`src/rtl/os_tx_scheduler.sv`:
```
// rtl/os_tx_scheduler.sv - PIPE transmit scheduler for ordered sets, SKP insertion and packet streams
//
// Purpose: arbitrates the lane datapath between LTSSM ordered sets (TS1/TS2/EIOS),
//          periodic SKP ordered sets and the TLP/DLLP packet stream. All outputs registered.
// Ports:
//   clk, reset          rising-edge clock, asynchronous active-low reset
//   gen[2:0]            current generation (selects ordered-set length)
//   linkUp              link trained; enables packets and the SKP timer
//   osReq, osType[1:0]  LTSSM ordered-set request (level) and type
//   pktReq, pktEnd      packet stream request and last-cycle marker
//   osStart, osActive   first cycle / every cycle of an ordered set
//   osSel[1:0]          type of the set being driven
//   osAck               last cycle of an LTSSM-requested set
//   pktGrant            packet stream owns the datapath
//   skpPending          a scheduled SKP has not been sent yet
// Options: OS_SKP_DEBT_EN - count up to 3 owed SKPs instead of a single pending flag.
module os_tx_scheduler #(
   parameter int GEN1_PIPEWIDTH = 64,
   parameter int GENX_PIPEWIDTH = 8,
   parameter int SKP_INTERVAL   = 1180
) (
   input  logic       clk,
   input  logic       reset,
   input  logic [2:0] gen,
   input  logic       linkUp,
   input  logic       osReq,
   input  logic [1:0] osType,
   input  logic       pktReq,
   input  logic       pktEnd,
   output logic       osStart,
   output logic       osActive,
   output logic [1:0] osSel,
   output logic       osAck,
   output logic       pktGrant,
   output logic       skpPending
);
   localparam logic [1:0] ST_IDLE     = 2'd0;
   localparam logic [1:0] ST_SEND_OS  = 2'd1;
   localparam logic [1:0] ST_SEND_SKP = 2'd2;
   localparam logic [1:0] ST_PKT      = 2'd3;

   localparam logic [1:0]  OS_SKP     = 2'b10;
   localparam logic [7:0]  LEN_GEN1   = 8'(128 / GEN1_PIPEWIDTH);
   localparam logic [7:0]  LEN_GENX   = 8'(128 / GENX_PIPEWIDTH);
   localparam logic [11:0] TIMER_LAST = 12'(SKP_INTERVAL - 1);

   logic [1:0]  r_state;
   logic [7:0]  r_cnt;
   logic [7:0]  r_len;
   logic [11:0] r_timer;
   logic [1:0]  r_sel;
   logic        r_start;
   logic        r_active;
   logic        r_ack;
   logic        r_grant;
   logic        r_pend;

   logic [1:0]  w_state_nxt;
   logic [7:0]  w_cnt_nxt;
   logic [7:0]  w_len_nxt;
   logic [1:0]  w_sel_nxt;
   logic [7:0]  w_len_gen;
   logic        w_expire;
   logic        w_last;
   logic        w_skp_done;
   logic        w_pend_nxt;

   // Unused generation codes fall back to the gen1 width.
   assign w_len_gen = (gen >= 3'b010 && gen <= 3'b101) ? LEN_GENX : LEN_GEN1;
   assign w_expire  = linkUp && (r_timer == TIMER_LAST);
   assign w_last    = (r_cnt == r_len);

   // r_cnt numbers the cycles of a set 1..r_len; 0 outside a set.
   always_comb begin
      w_state_nxt = r_state;
      w_cnt_nxt   = r_cnt;
      w_len_nxt   = r_len;
      w_sel_nxt   = r_sel;
      case (r_state)
         ST_IDLE: begin
            if (r_pend && linkUp) begin
               w_state_nxt = ST_SEND_SKP;
               w_cnt_nxt   = 8'd1;
               w_len_nxt   = w_len_gen;
               w_sel_nxt   = OS_SKP;
            end else if (osReq) begin
               w_state_nxt = ST_SEND_OS;
               w_cnt_nxt   = 8'd1;
               w_len_nxt   = w_len_gen;
               w_sel_nxt   = osType;
            end else if (pktReq && linkUp) begin
               w_state_nxt = ST_PKT;
            end
         end
         ST_SEND_OS: begin
            // An LTSSM set always runs to completion, even across a link drop.
            if (w_last) begin
               w_state_nxt = ST_IDLE;
               w_cnt_nxt   = 8'd0;
            end else begin
               w_cnt_nxt = r_cnt + 8'd1;
            end
         end
         ST_SEND_SKP: begin
            if (!linkUp || w_last) begin
               w_state_nxt = ST_IDLE;
               w_cnt_nxt   = 8'd0;
            end else begin
               w_cnt_nxt = r_cnt + 8'd1;
            end
         end
         default: begin
            if (pktEnd || !linkUp) begin
               w_state_nxt = ST_IDLE;
            end
         end
      endcase
   end

   // The SKP counts as sent when the registered outputs move into its last cycle.
   assign w_skp_done = (w_state_nxt == ST_SEND_SKP) && (w_cnt_nxt == w_len_nxt);

`ifdef OS_SKP_DEBT_EN
   logic [1:0] r_debt;
   logic [1:0] w_debt_nxt;

   // A completion and an expiry on the same edge cancel out.
   always_comb begin
      w_debt_nxt = r_debt;
      if (!linkUp) begin
         w_debt_nxt = 2'd0;
      end else if (w_expire && !w_skp_done) begin
         if (r_debt != 2'd3) begin
            w_debt_nxt = r_debt + 2'd1;
         end
      end else if (!w_expire && w_skp_done) begin
         w_debt_nxt = r_debt - 2'd1;
      end
   end

   assign w_pend_nxt = (w_debt_nxt != 2'd0);

   always_ff @(posedge clk or negedge reset) begin
      if (!reset) begin
         r_debt <= 2'd0;
      end else begin
         r_debt <= w_debt_nxt;
      end
   end
`else
   // Expiry wins over completion so a coincident expiry keeps the flag set.
   always_comb begin
      w_pend_nxt = r_pend;
      if (!linkUp) begin
         w_pend_nxt = 1'b0;
      end else if (w_expire) begin
         w_pend_nxt = 1'b1;
      end else if (w_skp_done) begin
         w_pend_nxt = 1'b0;
      end
   end
`endif

   always_ff @(posedge clk or negedge reset) begin
      if (!reset) begin
         r_state  <= ST_IDLE;
         r_cnt    <= 8'd0;
         r_len    <= 8'd0;
         r_timer  <= 12'd0;
         r_sel    <= 2'b00;
         r_start  <= 1'b0;
         r_active <= 1'b0;
         r_ack    <= 1'b0;
         r_grant  <= 1'b0;
         r_pend   <= 1'b0;
      end else begin
         r_state  <= w_state_nxt;
         r_cnt    <= w_cnt_nxt;
         r_len    <= w_len_nxt;
         r_sel    <= w_sel_nxt;
         r_start  <= (r_state == ST_IDLE) &&
                     ((w_state_nxt == ST_SEND_OS) || (w_state_nxt == ST_SEND_SKP));
         r_active <= (w_state_nxt == ST_SEND_OS) || (w_state_nxt == ST_SEND_SKP);
         r_ack    <= (w_state_nxt == ST_SEND_OS) && (w_cnt_nxt == w_len_nxt);
         r_grant  <= (w_state_nxt == ST_PKT);
         r_pend   <= w_pend_nxt;
         if (!linkUp || w_expire) begin
            r_timer <= 12'd0;
         end else begin
            r_timer <= r_timer + 12'd1;
         end
      end
   end

   assign osStart    = r_start;
   assign osActive   = r_active;
   assign osSel      = r_sel;
   assign osAck      = r_ack;
   assign pktGrant   = r_grant;
   assign skpPending = r_pend;

endmodule

```
`config.mk`:
```
export PLATFORM = asap7
export DESIGN_NAME = os_tx_scheduler
export DESIGN_NICKNAME = d
export VERILOG_FILES = /design/src/rtl/os_tx_scheduler.sv
export SDC_FILE = /design/constraint.sdc
export NUM_CORES = 1
export LEC_CHECK = 0
export ABC_CLOCK_PERIOD_IN_PS = 370
export BUFFER_PORTS_ARGS = -buffer_cell BUFx2_ASAP7_75t_R
export CORE_MARGIN = 1
export CORE_UTILIZATION = 65
export CORNER = BC
export CTS_BUF_LIST = BUFx16f_ASAP7_75t_R
export CTS_CLUSTER_SIZE = 30
export DETAILED_ROUTE_END_ITERATION = 6
export HOLD_SLACK_MARGIN = 3.0
export PLACE_DENSITY = 0.89
export SKIP_LAST_GASP = 1
export SLEW_MARGIN = 10
export SYNTH_ARGS = -nofsm -noshare
export SYNTH_HDL_FRONTEND = slang
export SYNTH_SLANG_ARGS = --single-unit
```
`constraint.sdc`:
```
# times in ps, capacitances in fF
create_clock -name clk -period 370 [get_ports clk]
set_input_delay 74 -clock clk [delete_from_list [all_inputs] [get_ports clk]]
set_output_delay 74 -clock clk [all_outputs]
set_load 0.5 [all_outputs]
```
-- Word-level counts from Yosys, hierarchy flattened
Index checks and enable logic that the tools add are counted.
- flip-flop bits (word level): 37
- output and inout port bits: 7
- bits of input ports: 11
- $lt $le $gt $ge: 2
- eq/ne operators: 9
- reduce and logical (&&, ||, !) cells: 15
- muxes and demuxes: 22
- add/subtract/negate cells: 2
- operators with widths (operator ; count):
    8-bit 2-to-1 mux ; 7
    8-bit case mux with 3 select lines ; 1
    8-bit equality test ; 2
    2-bit 2-to-1 mux ; 8
    12-bit by 1-bit adder with 12-bit output (second input constant) ; 1
    12-bit by 11-bit equality test with 1-bit output (second input constant) ; 1
    12-bit 2-to-1 mux ; 1
    8-bit by 1-bit adder with 8-bit output (second input constant) ; 1
    1-bit logical AND ; 7
    2-bit equality test (second input constant) ; 3
    2-bit case mux with 3 select lines ; 1
    5-bit 2-to-1 mux ; 1
    2-bit by 1-bit equality test with 1-bit output (second input constant) ; 2
    1-bit logical OR ; 4
    3-bit by 2-bit greater-or-equal comparator with 1-bit output (second input constant) ; 1
    3-bit <= comparator (second input constant) ; 1
    1-bit 2-to-1 mux ; 3
    3-bit by 1-bit inequality test with 1-bit output (second input constant) ; 1
    2-bit logical NOT ; 1
    2-bit AND reduction ; 1
    2-bit nonzero test ; 1
    1-bit logical NOT ; 1

-- Longest topological paths before layout
Gate-level depths: netlist (run 1).
- depth in word-level cells: 11
- mapped depth: 11
- gate-level depth less buffers: 10

-- Worst setup path before layout (run 1)
Ideal clock, no wire load.
- path type: in2reg
- start: input port linkUp
- end: register r_ack, in the netlist osAck
- arrival time: 257.5 ps
- stages: 10
- path buffers: 2
- path slack: 97.3 ps
- data required time: 354.9 ps
- cell sequence: BUFx6f -> NAND2x1 -> OR2x2 -> AOI22x1 -> AND3x1 -> AO221x1 -> BUFx3 -> XNOR2x1 -> AND4x1 -> AND5x1
- RTL lines (item ; RTL line ; source):
    from (decl) ; 25 ; input logic linkUp,
    1-bit logical NOT ; 105 ; if (!linkUp || w_last) begin
    1-bit logical OR ; 105 ;
    8-bit 2-to-1 mux ; 105 ;
    8-bit case mux with 3 select lines (*) ; 79 ; case (r_state)
    via w_cnt_nxt[6] ; 59 ; logic [7:0] w_cnt_nxt;
    8-bit equality test (*) ; 184 ; r_ack <= (w_state_nxt == ST_SEND_OS) && (w_cnt_nxt == w_len_nxt);
    1-bit logical AND (*) ; 184 ;
    to (signal assigned) ; 184 ;
    to (decl) ; 54 ; logic r_ack;
Mark *: on every way through the listed nets, which the timed path passes. The rest lies on a longest branch.
A chain may end at the register's enable or synchronous reset.

-- Worst setup path after layout (run 1)
- start: register r_cnt[0]
- end: register r_ack, in the netlist osAck
- longest elaborated chain between the ends: 6
- RTL lines (item ; RTL line ; source):
    from (decl) ; 48 ; logic [7:0] r_cnt;
    from (signal assigned) ; 178 ; r_cnt <= w_cnt_nxt;
    parallel branches: the longest is 3 deep, another holds 8-bit by 1-bit adder with 8-bit output ; - ;
    8-bit case mux with 3 select lines (*) ; 79 ;
    via w_cnt_nxt[3] ; 59 ;
    8-bit equality test (*) ; 184 ;
    1-bit logical AND (*) ; 184 ;
Mark *: on every way through the listed nets, which the timed path passes.

==> results of run 1 <==
==> logic make-up after synthesis <==
family / Yosys count / synth area share [%]
flip-flops: 37 / 41.4
AO/OA/AOI/OAI: 43 / 14.4
AND/OR/NAND/NOR: 96 / 27.3
buffers and inverters: 39 / 7.57
XOR/XNOR: 19 / 9.21
other: 1 / 0.129
==> worst paths after layout <==
| path | startpoint | to | slack [ps] | cells past startpoint |
|---|---|---|---|---|
| max | r_cnt[0] | osAck | 74 | 8 |
| min | osSel[1] | osSel[1] | 41 | 1 |
| max reg2reg | r_cnt[0] | osAck | 74 | 8 |
| min reg2reg | osSel[1] | osSel[1] | 41 | 1 |
| max in group asynchronous | reset | r_timer[2] | 281 | 1 |
| min in group asynchronous | reset | r_len[3] | 64 | 1 |
==> layout by cell type (no fill, tap or decap), types with 2 or more instances in the layout <==
master | netlist | routed
AND5x1_ASAP7_75t_R | 4 | 4
AND4x2_ASAP7_75t_R | 2 | 2
XNOR2x1_ASAP7_75t_R | 5 | 5
OA21x2_ASAP7_75t_R | 4 | 4
TIEHIx1_ASAP7_75t_R | 1 | 37
BUFx2_ASAP7_75t_R | 1 | 16
AO21x1_ASAP7_75t_R | 19 | 19
BUFx16f_ASAP7_75t_R | 0 | 5
OAI21x1_ASAP7_75t_R | 3 | 3
XNOR2x2_ASAP7_75t_R | 9 | 9
AOI21x1_ASAP7_75t_R | 4 | 4
OR2x2_ASAP7_75t_R | 10 | 10
AND3x1_ASAP7_75t_R | 15 | 15
AOI221x1_ASAP7_75t_R | 2 | 2
OR3x1_ASAP7_75t_R | 9 | 9
NAND2x1_ASAP7_75t_R | 17 | 17
AO221x2_ASAP7_75t_R | 2 | 2
NOR2x1_ASAP7_75t_R | 11 | 11
DFFASRHQNx1_ASAP7_75t_R | 37 | 37
INVx1_ASAP7_75t_R | 26 | 27
OR4x1_ASAP7_75t_R | 2 | 2
XOR2x2_ASAP7_75t_R | 5 | 5
AND4x1_ASAP7_75t_R | 7 | 7
INVx2_ASAP7_75t_R | 2 | 3
OR3x2_ASAP7_75t_R | 3 | 3
AND2x2_ASAP7_75t_R | 9 | 9
OA211x2_ASAP7_75t_R | 4 | 4
==> Yosys cell counts (5+ instances only) <==
master,instances
NOR2x1_ASAP7_75t_R,11
AO21x1_ASAP7_75t_R,19
INVx1_ASAP7_75t_R,26
NAND2x1_ASAP7_75t_R,17
XOR2x2_ASAP7_75t_R,5
DFFASRHQNx1_ASAP7_75t_R,37
OR3x1_ASAP7_75t_R,9
AND3x1_ASAP7_75t_R,15
XNOR2x1_ASAP7_75t_R,5
AND4x1_ASAP7_75t_R,7
XNOR2x2_ASAP7_75t_R,9
BUFx6f_ASAP7_75t_R,6
OR2x2_ASAP7_75t_R,10
AND2x2_ASAP7_75t_R,9
==> routing by layer <==
metal	vias to the layer above	GRT usage [%]	part of all wire (%)
M1	850	-	-
M2	1290	19.8	32
M3	184	18.8	54
M4	15	2.62	12
M5	0	1.74	1.2
M6	0	0	0
M7	-	0	0
==> power by group <==
part / internal [mW] / leakage (nW) / switching, mW
Sequential: 0.144 / 3.89 / 0.0425
Combinational: 0.145 / 14.4 / 0.143
Clock: 0.124 / 1.68 / 0.0610
Total: 0.414 / 19.9 / 0.246
==> per-stage QoR <==
stage	hold slack [ps]	instances	power (mW)	area [µm²]
floorplan	38.1	271	0.458	35.5
global placement	40.0	330	0.470	37.0
detailed placement	39.9	330	0.474	37.0
CTS	40.5	337	0.658	38.7
global route	42.1	337	0.677	38.7
finish	41.1	337	0.660	38.7
==> flip-flops by register name (all words and copies together), names as in the netlist <==
register    count
pktGrant        1
skpPending      1
r_state         2
r_timer        12
osStart         1
osSel           2
r_len           8
r_cnt           8
osActive        1
osAck           1
==> worst reg2reg max path, stage by stage, from the launching register on <==
cell	delay, ps
DFFASRHQNx1_ASAP7_75t_R	74
XNOR2x2_ASAP7_75t_R	31
AND4x2_ASAP7_75t_R	34
AOI22x1_ASAP7_75t_R	24
AO21x1_ASAP7_75t_R	25
AO21x1_ASAP7_75t_R	18
XNOR2x2_ASAP7_75t_R	24
AND4x1_ASAP7_75t_R	23
AND5x1_ASAP7_75t_R	30
==> cell type report <==
cell class / instances / area (µm²)
inverter: 30 / 1.41
clock inverter: 2 / 0.102
multi-input combinational: 158 / 17.2
fill: 240 / 11.7
timing repair buffer: 16 / 1.17
sequential: 37 / 14.0
tap: 52 / 1.52
clock buffer: 5 / 1.60
tie: 37 / 1.62
==> results.rst, run 1 <==
.. list-table::
   :header-rows: 1

   * - Metric
     - Value
   * - Detailed-routed wire length on M4
     - 73 µm
   * - Number of core rows
     - 26
   * - Cts repair resizes
     - 0
   * - Area fraction of the dominant cell type after synthesis
     - 41.4%
   * - Sum of M3 wire segment lengths after detailed routing
     - around 320 µm
   * - First-pass DRT Iterations
     - 4
   * - Overall overflow remaining after global route
     - 0
   * - Maximum clock rate
     - about 3400 MHz
   * - Total count of max-transition violations in the final report
     - 0
   * - Syn. warnings
     - 1
   * - Cells traversed along the worst timing path
     - XNOR2x2, AND4x2, AOI22x1, AO21x1, AO21x1, XNOR2x2, AND4x1, AND5x1
   * - Asr flop ratio synth
     - between 90% and 100%
   * - Register bit count reported by yosys
     - 37
   * - Starting utilization of the core area
     - about two thirds
   * - CTS max path bufs
     - 2
   * - Required time at the worst-slack endpoint
     - roughly 390 ps
   * - Critical path's top delay family
     - simple AND/OR/NAND/NOR gates
   * - Hold WC Path Type
     - register to register
   * - Detailed router's first-iteration violation count
     - 73
   * - Type of element launching the critical path
     - register
   * - Critical Setup Path Class
     - register to register
   * - Global-route wire length before repair
     - ~970 µm
   * - Final setup slack of the worst path
     - 73.9 ps
   * - Depth of the CTS H-tree
     - 2
   * - Routed via count
     - around 2300
   * - Area overhead of the layout relative to synthesis
     - 14.2%
   * - RSZ-0062 raised after global routing
     - no
   * - Die Span Y
     - 9.22 µm
   * - Root buffer selected by CTS
     - BUFx16f_ASAP7_75t_R
   * - Final critical-path required period
     - between 200 and 300 ps
   * - Wl on M2
     - 193 µm
   * - Total leakage power
     - ~20 nW
   * - Library cell contributing the largest single delay on the critical path
     - DFFASRHQNx1_ASAP7_75t_R
   * - Clock Sinks
     - 37
   * - Setup Total Neg Slack
     - 0 ps
   * - Via count of the first global-routing pass
     - 2088
   * - Sequential share of the synthesized area
     - roughly two fifths
   * - Largest net degree at the start of global routing
     - 38
   * - Port Buffer Count
     - 16
   * - Minimum setup slack after placement
     - ~75 ps
   * - Number of maximum-capacitance violations
     - 0
   * - Max-Slew Margin vs Limit
     - a little over three fifths
   * - Ports
     - 18
   * - Vias per inst
     - 6.94
   * - Detailed Route WL
     - 595 µm
   * - Period Utilization, post-route
     - around 80%
   * - Post-cts hold buffer count
     - 0
   * - Actual slew at the worst max-slew pin
     - 119 ps
   * - Final hold vios
     - 0
   * - Setup skew after layout
     - 2.37 ps
   * - Leading post-synthesis cells by cell area
     - DFFASRHQNx1_ASAP7_75t_R, AO21x1_ASAP7_75t_R, NAND2x1_ASAP7_75t_R
   * - Routability congestion estimate
     - 0.546
   * - Latest clock arrival within the worst-skew pair
     - roughly 32 ps
   * - Chip Width
     - 9.22 µm
   * - Peak supply drop
     - between 0.004 and 0.005 V
   * - CTS tree
     - built
   * - Status
     - complete, no violations
   * - Number of setup violations in the final report
     - 0
   * - Final Util
     - between 70 and 80%
   * - Pwr Density
     - 17100 nW/µm²
   * - Clk pin slew, worst setup/hold paths
     - about 8.7 ps
   * - Routed WL per cell
     - roughly 1.8 µm
   * - Area inside the core boundary
     - ~50 µm²
   * - Share of final-layout standard cells stronger than drive strength 1
     - ~28%
   * - Cells after Synth
     - roughly 240
   * - Sum of buffers and inverters on the critical path
     - 0
   * - Total track usage
     - between 8 and 9%
   * - DRC violation count after routing
     - 0
   * - Net total in the final layout
     - 296
   * - Slowest stage delay, CP
     - between 70 and 80 ps
   * - Area enclosed by the die boundary
     - 85.0 µm²
   * - Synth Area per Inst
     - around 0.14 µm²
   * - Largest driver fanout on the critical path
     - 12
   * - Netlist Area Pre-Place
     - ~34 µm²
   * - Arrival time of the worst setup path
     - around 310 ps
   * - Leading register cell type out of synthesis
     - DFFASRHQNx1_ASAP7_75t_R
   * - Number of buffers inserted by post-CTS setup repair
     - 0
   * - Most area-hungry cell type in the Yosys netlist
     - DFFASRHQNx1_ASAP7_75t_R
   * - Number of nets with antenna violations after detailed routing
     - 0
   * - Post-DP HPWL
     - 448 µm
   * - Crit. End Element
     - register
   * - Antenna fix cells
     - 0
   * - Number of buffers added by the clock tree synthesis step
     - 5
   * - Cell variety after synth
     - 43
No activity file was read; power rests on OpenSTA's default activity.
==> run 2, diff against run 1 <==
--- a/config.mk
+++ b/config.mk
@@ -5,16 +5,16 @@
 export SDC_FILE = /design/constraint.sdc
 export NUM_CORES = 1
 export LEC_CHECK = 0
-export ABC_CLOCK_PERIOD_IN_PS = 370
+export ABC_CLOCK_PERIOD_IN_PS = 270
 export BUFFER_PORTS_ARGS = -buffer_cell BUFx2_ASAP7_75t_R
 export CORE_MARGIN = 1
-export CORE_UTILIZATION = 65
+export CORE_UTILIZATION = 55
 export CORNER = BC
 export CTS_BUF_LIST = BUFx16f_ASAP7_75t_R
 export CTS_CLUSTER_SIZE = 30
 export DETAILED_ROUTE_END_ITERATION = 6
 export HOLD_SLACK_MARGIN = 3.0
-export PLACE_DENSITY = 0.89
+export PLACE_DENSITY = 0.8
 export SKIP_LAST_GASP = 1
 export SLEW_MARGIN = 10
 export SYNTH_ARGS = -nofsm -noshare
==> constraint.sdc (replaced) <==
# times in ps, capacitances in fF
create_clock -name clk -period 270 [get_ports clk]
set_input_delay 54 -clock clk [delete_from_list [all_inputs] [get_ports clk]]
set_output_delay 54 -clock clk [all_outputs]
set_load 0.5 [all_outputs]
==> run 2 against run 1 <==
Effect of this change: first-iteration DRC count is 33% lower; critical path type unchanged; sequential power is 22% higher; cell area is 4.9% higher; sequential share of layout area is 1.7 points lower; largest power group unchanged; clock power is 44% higher.
==> results.rst, run 2 (synthesis gave the netlist of run 1 again) <==
.. list-table::
   :header-rows: 1

   * - Metric
     - Value
   * - RSZ-0062 raised after global routing
     - no
   * - Ports
     - 18
   * - Peak supply drop
     - slightly below 0.006 V
   * - Final critical-path required period
     - 262 ps
   * - Routability congestion estimate
     - ~0.59
   * - Number of nets with antenna violations after detailed routing
     - 0
   * - Via count of the first global-routing pass
     - roughly 2100
   * - Die Span Y
     - roughly 10 µm
   * - Critical Setup Path Class
     - register to register
   * - DRC violation count after routing
     - 0
   * - Final hold vios
     - 0
   * - Period Utilization, post-route
     - between 90% and 100%
   * - Global-route wire length before repair
     - 984 µm
   * - Highest-count cells in the layout ignoring fill and taps
     - DFFASRHQNx1_ASAP7_75t_R, TIEHIx1_ASAP7_75t_R, INVx1_ASAP7_75t_R
   * - Detailed router's first-iteration violation count
     - 49
   * - Setup skew after layout
     - approximately 1.7 ps
   * - Pwr Density
     - about 24000 nW/µm²
   * - Net total in the final layout
     - 315
   * - Area post-placement
     - approximately 39 µm²
   * - Register containing the most flip-flops in the final layout
     - r_timer
   * - Total track usage
     - about 7.9%
   * - Cell area after layout
     - 40.6 µm²
   * - Actual slew at the worst max-slew pin
     - between 100 and 150 ps
   * - First-pass DRT Iterations
     - 4
   * - Number of setup violations in the final report
     - 0
   * - Area enclosed by the die boundary
     - a little under 100 µm²
   * - Number of buffers added by the clock tree synthesis step
     - 5
   * - Clk pin slew, worst setup/hold paths
     - between 8 and 9 ps
   * - Hold WC Path Type
     - register to register
   * - Largest driver fanout on the critical path
     - 7
   * - Hold slack
     - ~39 ps
   * - Total leakage power
     - between 20 and 25 nW
   * - Maximum clock rate
     - 3820 MHz
   * - Final setup slack of the worst path
     - about 8.1 ps
   * - Max FFs per register
     - 12
   * - Minimum setup slack after placement
     - about 7.3 ps
   * - CTS tree
     - built
   * - Area inside the core boundary
     - roughly 60 µm²
   * - Latest clock arrival within the worst-skew pair
     - about 31 ps
   * - Overall overflow remaining after global route
     - 0
   * - Port Buffer Count
     - 16
   * - Setup Total Neg Slack
     - 0 ps
   * - Max-Slew Margin vs Limit
     - between 60% and 70%
   * - Number of core rows
     - 28
   * - Root buffer selected by CTS
     - BUFx16f_ASAP7_75t_R
   * - Share of final-layout standard cells stronger than drive strength 1
     - approximately a third
   * - Starting utilization of the core area
     - roughly 58%
   * - Post-DP HPWL
     - between 400 and 500 µm
   * - Total count of max-transition violations in the final report
     - 0
   * - Vias per inst
     - around 6.5
   * - Largest net degree at the start of global routing
     - 38
   * - Depth of the CTS H-tree
     - 2
   * - Clock Sinks
     - 37
   * - Routed via count
     - ~2400
   * - FILL cells
     - approximately 330
   * - Top Registers
     - r_timer: 12 flops, r_cnt: 8 flops, r_len: 8 flops
   * - Arrival time of the worst setup path
     - ~280 ps
   * - Routed WL per cell
     - around 1.7 µm
   * - Cts repair resizes
     - 0
   * - Type of element launching the critical path
     - register
   * - Area overhead of the layout relative to synthesis
     - 19.8%
   * - Power Total
     - between 0.9 and 1 mW
   * - Post-cts hold buffer count
     - 0
   * - Required time at the worst-slack endpoint
     - around 290 ps
   * - Chip Width
     - about 9.8 µm
   * - Number of maximum-capacitance violations
     - 0
   * - Detailed Route WL
     - 607 µm
   * - Crit. End Element
     - register
   * - Status
     - complete, no violations
   * - CTS max path bufs
     - 2
   * - Number of buffers inserted by post-CTS setup repair
     - 0
   * - Antenna fix cells
     - 0
==> run 2: cell types whose count changed in the layout (fill, tap and decap cells not counted), sizes merged <==
cell and change:
BUF +19, INV +1
==> run 2: layer usage <==
layer  share of wire (%)  global-route usage (%)  routed length [µm]  vias up
M7                     0                       0                   0        -
M6                     0                       0                   0        0
M5                   2.6                    2.43                  16        0
M4                    10                    2.21                  61       18
M3                    52                    16.1                 315      146
M2                    35                    17.8                 213     1298
M1                     -                       -                   -      888
==> run 2: metrics by stage <==
step,utilization (%),cells
4_1_cts,69.0,361
3_3_place_gp,65.9,353
5_1_grt,69.0,361
2_1_floorplan,-,271
3_5_place_dp,65.9,353
6_report,69.0,361
==> run 2: path summary, 6_finish.rpt <==
path / startpoint / to / slack (ps) / cells after the start
max reg2reg: r_cnt[0] / osAck / 8 / 8
min in group asynchronous: reset / r_len[3] / 42 / 1
min: osSel[1] / osSel[1] / 39 / 1
min reg2reg: osSel[1] / osSel[1] / 39 / 1
max: r_cnt[0] / osAck / 8 / 8
max in group asynchronous: reset / r_len[0] / 201 / 1
==> run 2: critical path, cell delays in order, from the launching register on <==
cell and delay [ps]:
DFFASRHQNx1_ASAP7_75t_R 52, XNOR2x2_ASAP7_75t_R 25, AND4x2_ASAP7_75t_R 34, AOI22x1_ASAP7_75t_R 21, AO21x1_ASAP7_75t_R 22, AO21x1_ASAP7_75t_R 18, XNOR2x2_ASAP7_75t_R 23, AND4x1_ASAP7_75t_R 22
AND5x1_ASAP7_75t_R 30
==> run 2: report_power, final <==
part | leakage (nW) | switching [mW] | internal, mW | total, mW
clock | 1.78 | 0.0920 | 0.174 | 0.266
sequential | 3.89 | 0.0317 | 0.197 | 0.229
combinational | 16.5 | 0.231 | 0.229 | 0.461
==> run 2: layout make-up <==
cell class              count  area [µm²]  share of cell area [%]
tie cells                  37        1.62                    3.99
flip-flops and latches     37        14.0                    34.6
inverters                  30        1.41                    3.48
well taps                  56        1.63                    4.02
clock buffers               5        1.60                    3.95
clock inverters             3       0.219                   0.539
repair buffers             35        2.83                    6.97
multi-input cells         158        17.2                    42.5
